$ cat config.mk
export PLATFORM = asap7
export DESIGN_NAME = tone_generator
export DESIGN_NICKNAME = d
export VERILOG_FILES = /design/src/rtl/tone_generator.sv
export SDC_FILE = /design/constraint.sdc
export NUM_CORES = 1
export LEC_CHECK = 0
export ABC_AREA = 1
export CAP_MARGIN = 20
export CELL_PAD_IN_SITES_DETAIL_PLACEMENT = 1
export CELL_PAD_IN_SITES_GLOBAL_PLACEMENT = 2
export CORE_UTILIZATION = 30
export CORNER = WC
export CTS_CLUSTER_DIAMETER = 50
export DETAILED_ROUTE_END_ITERATION = 16
export DONT_BUFFER_PORTS = 1
export GPL_TIMING_DRIVEN = 0
export HOLD_SLACK_MARGIN = 2.0
export PLACE_DENSITY = 0.63
export RECOVER_POWER = 25
export REMOVE_ABC_BUFFERS = 1
export SLEW_MARGIN = 20
export SYNTH_ARGS = -nofsm -noshare
export SYNTH_HDL_FRONTEND = slang
export SYNTH_SLANG_ARGS = --single-unit
$ cat constraint.sdc
# times in ps, capacitances in fF
create_clock -name clk_i -period 540 [get_ports clk_i]
set_clock_uncertainty 20 [all_clocks]
set_input_delay 54 -clock clk_i [delete_from_list [all_inputs] [get_ports clk_i]]
set_output_delay 54 -clock clk_i [all_outputs]
set_load 0.5 [all_outputs]
$ cat src/rtl/tone_generator.sv
// Square-wave tone synthesiser: toggles tone_o every div_q cycles, with glitch-free divider reloads.
// Optional TONE_GAP_EN macro adds a silent GAP state of GAP_CYCLES cycles after each note strobe.
module tone_generator #(
  parameter int BW         = 16,
  parameter int GAP_CYCLES = 4096
) (
  input  logic          clk_i,
  input  logic          rst_n_i,
  input  logic          enable_i,
  input  logic [BW-1:0] divider_value_i,
  input  logic          note_strobe_i,
  output logic          tone_o,
  output logic          active_o,
  output logic          half_period_o
);

`ifdef TONE_GAP_EN
  typedef enum logic [1:0] {IDLE, RUN, GAP} state_t;
  localparam int GW = (GAP_CYCLES > 1) ? $clog2(GAP_CYCLES) : 1;
`else
  typedef enum logic [1:0] {IDLE, RUN} state_t;
`endif

  if (GAP_CYCLES < 1) begin : g_cfg_check
    $error("tone_generator: GAP_CYCLES must be at least 1");
  end

  state_t        state_q, state_d;
  logic [BW-1:0] cnt_q, cnt_d;
  logic [BW-1:0] div_q, div_d;
  logic          tone_q, tone_d;
  logic          active_q, active_d;
  logic          half_q, half_d;
  logic          div_nonzero;
  logic          boundary;
`ifdef TONE_GAP_EN
  logic [GW-1:0] gap_q, gap_d;
  logic          gap_done;
`endif

  assign div_nonzero = (divider_value_i != '0);
  assign boundary    = (cnt_q == div_q - BW'(1));
`ifdef TONE_GAP_EN
  assign gap_done    = (gap_q == GW'(GAP_CYCLES - 1));
`endif

  always_ff @(posedge clk_i or negedge rst_n_i) begin
    if (!rst_n_i) begin
      state_q  <= IDLE;
      cnt_q    <= '0;
      div_q    <= '0;
      tone_q   <= 1'b0;
      active_q <= 1'b0;
      half_q   <= 1'b0;
`ifdef TONE_GAP_EN
      gap_q    <= '0;
`endif
    end else begin
      state_q  <= state_d;
      cnt_q    <= cnt_d;
      div_q    <= div_d;
      tone_q   <= tone_d;
      active_q <= active_d;
      half_q   <= half_d;
`ifdef TONE_GAP_EN
      gap_q    <= gap_d;
`endif
    end
  end

  always_comb begin
    state_d  = state_q;
    cnt_d    = cnt_q;
    div_d    = div_q;
    tone_d   = tone_q;
    active_d = active_q;
    half_d   = 1'b0;
`ifdef TONE_GAP_EN
    gap_d    = gap_q;
`endif

    if (!enable_i) begin
      state_d  = IDLE;
      cnt_d    = '0;
      tone_d   = 1'b0;
      active_d = 1'b0;
    end else if (note_strobe_i) begin
`ifdef TONE_GAP_EN
      state_d  = GAP;
      gap_d    = '0;
      cnt_d    = '0;
      tone_d   = 1'b0;
      active_d = 1'b0;
`else
      // Phase restart: the new note always begins with a full low half-period.
      cnt_d    = '0;
      tone_d   = 1'b0;
      div_d    = divider_value_i;
      state_d  = div_nonzero ? RUN : IDLE;
      active_d = div_nonzero;
`endif
    end else begin
      case (state_q)
        IDLE: begin
          tone_d = 1'b0;
          if (div_nonzero) begin
            div_d    = divider_value_i;
            cnt_d    = '0;
            state_d  = RUN;
            active_d = 1'b1;
          end
        end
        RUN: begin
          if (boundary) begin
            // Divider is only sampled here, so mid-phase changes never shorten a phase.
            cnt_d  = '0;
            div_d  = divider_value_i;
            half_d = 1'b1;
            if (div_nonzero) begin
              tone_d = ~tone_q;
            end else begin
              tone_d   = 1'b0;
              state_d  = IDLE;
              active_d = 1'b0;
            end
          end else begin
            cnt_d = cnt_q + BW'(1);
          end
        end
`ifdef TONE_GAP_EN
        GAP: begin
          tone_d = 1'b0;
          if (gap_done) begin
            if (div_nonzero) begin
              div_d    = divider_value_i;
              cnt_d    = '0;
              state_d  = RUN;
              active_d = 1'b1;
            end else begin
              state_d = IDLE;
            end
          end else begin
            gap_d = gap_q + GW'(1);
          end
        end
`endif
        default: begin
          state_d  = IDLE;
          tone_d   = 1'b0;
          active_d = 1'b0;
        end
      endcase
    end
  end

  assign tone_o        = tone_q;
  assign active_o      = active_q;
  assign half_period_o = half_q;

endmodule
==> results.toml, run 1 <==
[die]
die_area_um2 = 184
core_area_um2 = 130
rows = 42
die_w_um = 13.6
initial_utilization_pct = 30.8
die_y_um = 13.6
io_pins = 23

[clock_network]
clock-root-buffer = "BUFx4"
clock-sinks = 35
htreeDepth = 2
cts_tree = "built"
numCtsBuffers = 5
clkTransAtPathRegs_ps = 37
clkLatencyLatePin_ps = 82
clockBufferDepth = 2

[power]
powerDensity_nw_per_um2 = 3260
clkPwrFrac_pct = 30.8
seqPwrFrac_pct = 29.0
switching_share_pct = 36.6
p_int_mw = 0.110
ir_worst_vdd_v = 0.00126
power_frac_comb_pct = 40.2
power.switching_mw = 0.0638
p_leak_nw = 549

[critical_path]
rr_worst_depth = 12
worstSetupStartpointType = "register"
cp_max_fo = 6
r2r-start = "div_q[1]"
cp-end-kind = "register"
r2r_end = "div_q[13]"
path_class = "register to register"
critical_path_required_ps = 574
reg2reg_slack_ps = -29
critPathArrivalTime_ps = 603

[placed_design]
port_buffers = 0
globalplace.congestion = 0.525
dp.cells = 425
hpwl_um = 618

[drt]
dr_total_vias = 2867
drtIter0Drc = 33
wirelength_um = 872
drt_pass1_iterations = 4
wl_per_cell_um = 1.68
drc = 0
vias_per_cell = 5.51
final_antenna_net_count = 0

[synthesis]
synth_seq_cells = 35
synth_cells = 304
synth_top_area_share_pct = 33.1
yosys-top-cells-area = "DFFASRHQNx1 (33%), OAI21x1 (11%), XOR2x2 (9.2%)"
ys_warn_count = 1
avgSynthCellArea_um2 = 0.132
synthesis.area_um2 = 40.1
synth.distinct_cells = 25
ys_seq_area_share_pct = 33.1
yosysTopAreaCell = "DFFASRHQNx1"

[cells_and_area]
post-route-util_pct = 41.0
fin_nets = 455
syn2layout_area_growth_pct = 33.4
instances_no_fill = 520
drive_gt1_share_pct = 36.5
diodes = 0

[timing]
period_needed_ps = 569
finalHoldViolations = 0
finalSetupViolations = 31
slew_headroom_pct = 17.1
worstMarginPinSlew_ps = 265
layout_setup_ws_ps = -29.3
rsz0062_at_grt = "yes"
period_share_pct = 105
drv_slew = 0
fmax_ghz = 1.76

[run]
drv_cap = 0

[status]
violations = "setup timing"
status = "finished, violations left"

[global_routing]
grt_remaining_overflow = 0
grt_pass1_wl_um = 1400
grt_pass1_vias = 2960
grt_max_degree = 36
grt_usage_pct = 6.09

[worst_hold_path]
min_path_cells = 4
min_from = "enable_i"
min_to = "active_o"
hold_class = "input port to register"
[worst max path at each step]
stage	startpoint	end	slack, ps	cells after the start
global route	div_q[1]	div_q[13]	-50	14
finish	div_q[1]	div_q[13]	-29	12
global placement	div_q[1]	div_q[11]	-121	11
floorplan	div_q[1]	div_q[0]	-48	11
CTS	div_q[1]	div_q[13]	-32	14
detailed placement	div_q[1]	div_q[12]	-112	13
[layer usage]
layer	vias to the layer above	routed length, µm	global-route usage (%)
M7	-	0	0
M6	0	0	0
M5	0	15	0.896
M4	14	36	1.69
M2	1607	377	13.6
M1	1183	-	-
M3	63	443	13.2
[power by group through the flow]
stage               logic (mW)  registers [mW]  clock network, mW
CTS                     0.0681          0.0508             0.0545
global placement        0.0485          0.0533                  0
detailed placement      0.0500          0.0533                  0
finish                  0.0702          0.0507             0.0537
global route            0.0742          0.0511             0.0566
floorplan               0.0449          0.0521                  0
[final cells by class]
cell class              count  area (µm²)
flip-flops and latches     35        13.3
tie cells                  35        1.53
fillers                   841        76.9
multi-input cells         203        24.0
clock buffers               8        1.12
repair buffers             95        8.49
inverters                  60        2.65
well taps                  84        2.45
[stage by stage]
stage / TNS [ps] / hold slack, ps / cell area (µm²) / setup WS [ps] / total power [mW]
detailed placement: -2533 / 7.66 / 44.5 / -112 / 0.103
CTS: -645 / 4.58 / 52.6 / -31.8 / 0.173
floorplan: -949 / 5.75 / 41.1 / -48.2 / 0.0970
global route: -1262 / 5.32 / 53.5 / -50.0 / 0.182
global placement: -3124 / 7.68 / 43.5 / -121 / 0.102
finish: -504 / 4.53 / 53.5 / -29.3 / 0.175
[layout by cell type, fill, tap and decap left out, types with 3 or more instances in the layout]
cell type	count
BUFx2	72
INVx1	58
OAI21x1	38
DFFASRHQNx1	35
TIEHIx1	35
NAND2x1	32
XOR2x2	23
NOR2x1	20
BUFx6f	14
AOI21x1	13
AND3x1	11
AO21x1	10
NAND3x1	8
OAI22x1	8
NAND2x2	7
AND2x2	7
XNOR2x2	7
NOR2x2	6
OR4x1	5
BUFx4	5
BUFx3	5
BUFx10	3
[cells in the mapped netlist, drive strengths merged]
| master | n |
|---|---|
| BUF | 5 |
| TIEHI | 1 |
| NOR2 | 26 |
| OAI22 | 8 |
| OR3 | 1 |
| AND4 | 1 |
| XNOR2 | 7 |
| XOR2 | 23 |
| AOI21 | 13 |
| DFFASRHQN | 35 |
| AND3 | 11 |
| NAND3 | 9 |
| OR4 | 5 |
| AND2 | 9 |
| NOR3 | 3 |
| OAI21 | 38 |
| NAND2 | 39 |
| INV | 60 |
| AO21 | 10 |
[registers in the layout, indices dropped and copies added, names as in the netlist]
| name | count |
|---|---|
| tone_o | 1 |
| cnt_q | 16 |
| active_o | 1 |
| div_q | 16 |
| half_period_o | 1 |
[cell families (layout without fill, tap and decap cells)]
kind of cell	after synthesis	in the layout	share of synthesized area, %
xor+xnor	30	30	12.0
flops	35	35	33.1
buf+inv	65	163	7.92
simple gates	104	104	27.0
other cells	1	35	0.109
compound gates	69	69	19.9
[worst max-delay path, cell delays in order, from the launching register on]
cell and delay [ps]:
DFFASRHQNx1 114, NAND2x2 43, BUFx6f 35, NOR2x2 22
XOR2x2 56, XOR2x2 42, NAND3x1 34, NOR2x2 36
AOI21x1 35, BUFx6f 36, BUFx6f 29, OAI21x1 18
OAI21x1 17
[what timing repair did]
item,4_1_cts,5_1_grt
setup buffers,22,8
pin swaps,12,10
cloned,0,1
endpoints found under the setup margin,34,34
endpoints found under the hold margin,55,1
hold buffers,56,1
Power figures use the tool's default switching activity.
==> inputs of run 2 (changes only) <==
--- a/config.mk
+++ b/config.mk
@@ -9,6 +9,7 @@
 export CAP_MARGIN = 20
 export CELL_PAD_IN_SITES_DETAIL_PLACEMENT = 1
 export CELL_PAD_IN_SITES_GLOBAL_PLACEMENT = 2
+export CORE_MARGIN = 2.5
 export CORE_UTILIZATION = 30
 export CORNER = WC
 export CTS_CLUSTER_DIAMETER = 50
@@ -16,7 +17,7 @@
 export DONT_BUFFER_PORTS = 1
 export GPL_TIMING_DRIVEN = 0
 export HOLD_SLACK_MARGIN = 2.0
-export PLACE_DENSITY = 0.63
+export PLACE_DENSITY_LB_ADDON = 0.25
 export RECOVER_POWER = 25
 export REMOVE_ABC_BUFFERS = 1
 export SLEW_MARGIN = 20
==> run 2 against run 1 <==
  * The run still ends with setup timing unresolved
  * Die area is 49% higher
  * Maximum frequency grew 1.4%
  * Highest routed layer unchanged
  * Via count shrank 1.1%
  * Design area shrank 3.3%
  * Critical endpoint is now div_q[12]
  * Critical path type unchanged
  * Register-to-register slack improved by 8 ps
  * Critical path depth unchanged
==> results.toml, run 2 (same netlist as run 1, synthesis figures left out) <==
[clock_network]
cts_tree = "built"
clkLatencyLatePin_ps = 80
numCtsBuffers = 5
clkTransAtPathRegs_ps = 33
clock-root-buffer = "BUFx4"
clockBufferDepth = 2
clock-sinks = 35
htreeDepth = 2

[global_routing]
grt_pass1_wl_um = 1450
grt_remaining_overflow = 0
grt_usage_pct = 4.05
m2_usage_pct = 8.66
grt_max_degree = 36
grt_pass1_vias = 2943
top_usage_layer = "M2"
grt_use_m4_pct = 1.56
use_m3_pct = 8.32

[timing]
period_share_pct = 104
drv_slew = 0
worstMarginPinSlew_ps = 249
tns_ps = -493
period_needed_ps = 561
fmax_ghz = 1.78
layout_setup_ws_ps = -21.2
slew_headroom_pct = 22.1
finalHoldViolations = 0
finalSetupViolations = 31
rsz0062_at_grt = "yes"

[drt]
drtIter0Drc = 37
vias_per_cell = 5.55
drc = 0
wl_per_cell_um = 1.75
drt_pass1_iterations = 2
dr_total_vias = 2836
final_antenna_net_count = 0
wirelength_um = 894

[die]
initial_utilization_pct = 30.8
die_area_um2 = 274
die_y_um = 16.6
rows = 42
io_pins = 23
core_area_um2 = 130
die_w_um = 16.6

[status]
violations = "setup timing"
status = "finished, violations left"

[cells_and_area]
mostFrequentLayoutCell = "BUFx2"
diodes = 0
drive_gt1_share_pct = 34.9
syn2layout_area_growth_pct = 28.9
post-route-util_pct = 39.7
finalInstanceArea_um2 = 51.7
reg_top3 = "cnt_q x16, div_q x16"
final_cell_mix = "BUFx2 (70), INVx1 (58), OAI21x1 (38), DFFASRHQNx1 (35), TIEHIx1 (35)"
instances_no_fill = 511
fin_nets = 448

[critical_path]
r2r-start = "div_q[1]"
reg2reg_slack_ps = -21
r2r_end = "div_q[12]"
critical_path_required_ps = 571
cp-end-kind = "register"
path_class = "register to register"
worstSetupStartpointType = "register"
cp_max_fo = 6
rr_worst_depth = 12
critPathArrivalTime_ps = 592

[power]
ir_worst_vdd_v = 0.00114
powerDensity_nw_per_um2 = 2940
p_leak_nw = 504

[placed_design]
placed_area_um2 = 44.5
dp.cells = 425
hpwl_um = 643
globalplace.congestion = 0.510
port_buffers = 0

[worst_hold_path]
min_path_cells = 3
hold_class = "input port to register"
min_to = "half_period_o"
min_from = "note_strobe_i"

[run]
drv_cap = 0
-- run 2: worst max-delay path, cell delays in order (launching register included) --
cell	delay, ps
DFFASRHQNx1	115
NAND2x2	38
BUFx6f	35
NOR2x2	22
XOR2x2	56
XOR2x2	42
NAND3x1	33
NOR2x2	31
AOI21x1	32
BUFx6f	34
BUFx4f	33
OAI21x1	20
OAI21x1	17
-- run 2: metrics by stage --
stage | setup slack [ps] | power, mW | hold WS, ps
2_1_floorplan | -48.2 | 0.0970 | 5.75
3_3_place_gp | -122 | 0.102 | 8.60
3_5_place_dp | -115 | 0.104 | 8.77
4_1_cts | -27.9 | 0.151 | 2.65
5_1_grt | -42.1 | 0.160 | 2.59
6_report | -21.2 | 0.152 | 3.92
-- run 2: how the worst max path moves through the flow --
stage,start,endpoint,cells after the start
after floorplan,div_q[1],div_q[0],11
after global placement,div_q[1],div_q[13],11
after detailed placement,div_q[1],div_q[12],13
after CTS,div_q[3],div_q[12],14
after global routing,div_q[3],div_q[14],14
final,div_q[1],div_q[12],12
-- run 2: per-layer routing --
layer | up-vias | part of all wire [%] | routed length, µm
M4 | 21 | 6.6 | 59
M3 | 71 | 49 | 442
M1 | 1168 | - | -
M2 | 1576 | 41 | 368
M7 | - | 0 | 0
M5 | 0 | 2.8 | 25
M6 | 0 | 0 | 0
-- run 2: report_power, final --
part           total [mW]  internal (mW)  switching (mW)
Combinational      0.0673         0.0312          0.0356
Clock              0.0343         0.0145          0.0197
Sequential         0.0508         0.0459         0.00485
-- run 2: layout make-up --
type	count	area [µm²]
Clock buffer	6	0.583
Fill cell	856	78.7
Inverter	60	2.65
Multi-Input combinational cell	203	23.8
Sequential cell	35	13.3
Tap cell	84	2.45
Tie cell	35	1.53
Timing Repair Buffer	88	7.48
-- run 2: what timing repair did --
item                                   in CTS  in global routing
setup endpoints to repair                  34                 34
pin swaps                                  12                  8
setup buffers                              17                  8
endpoints found under the hold margin      55                  0
hold buffers                               55                  0
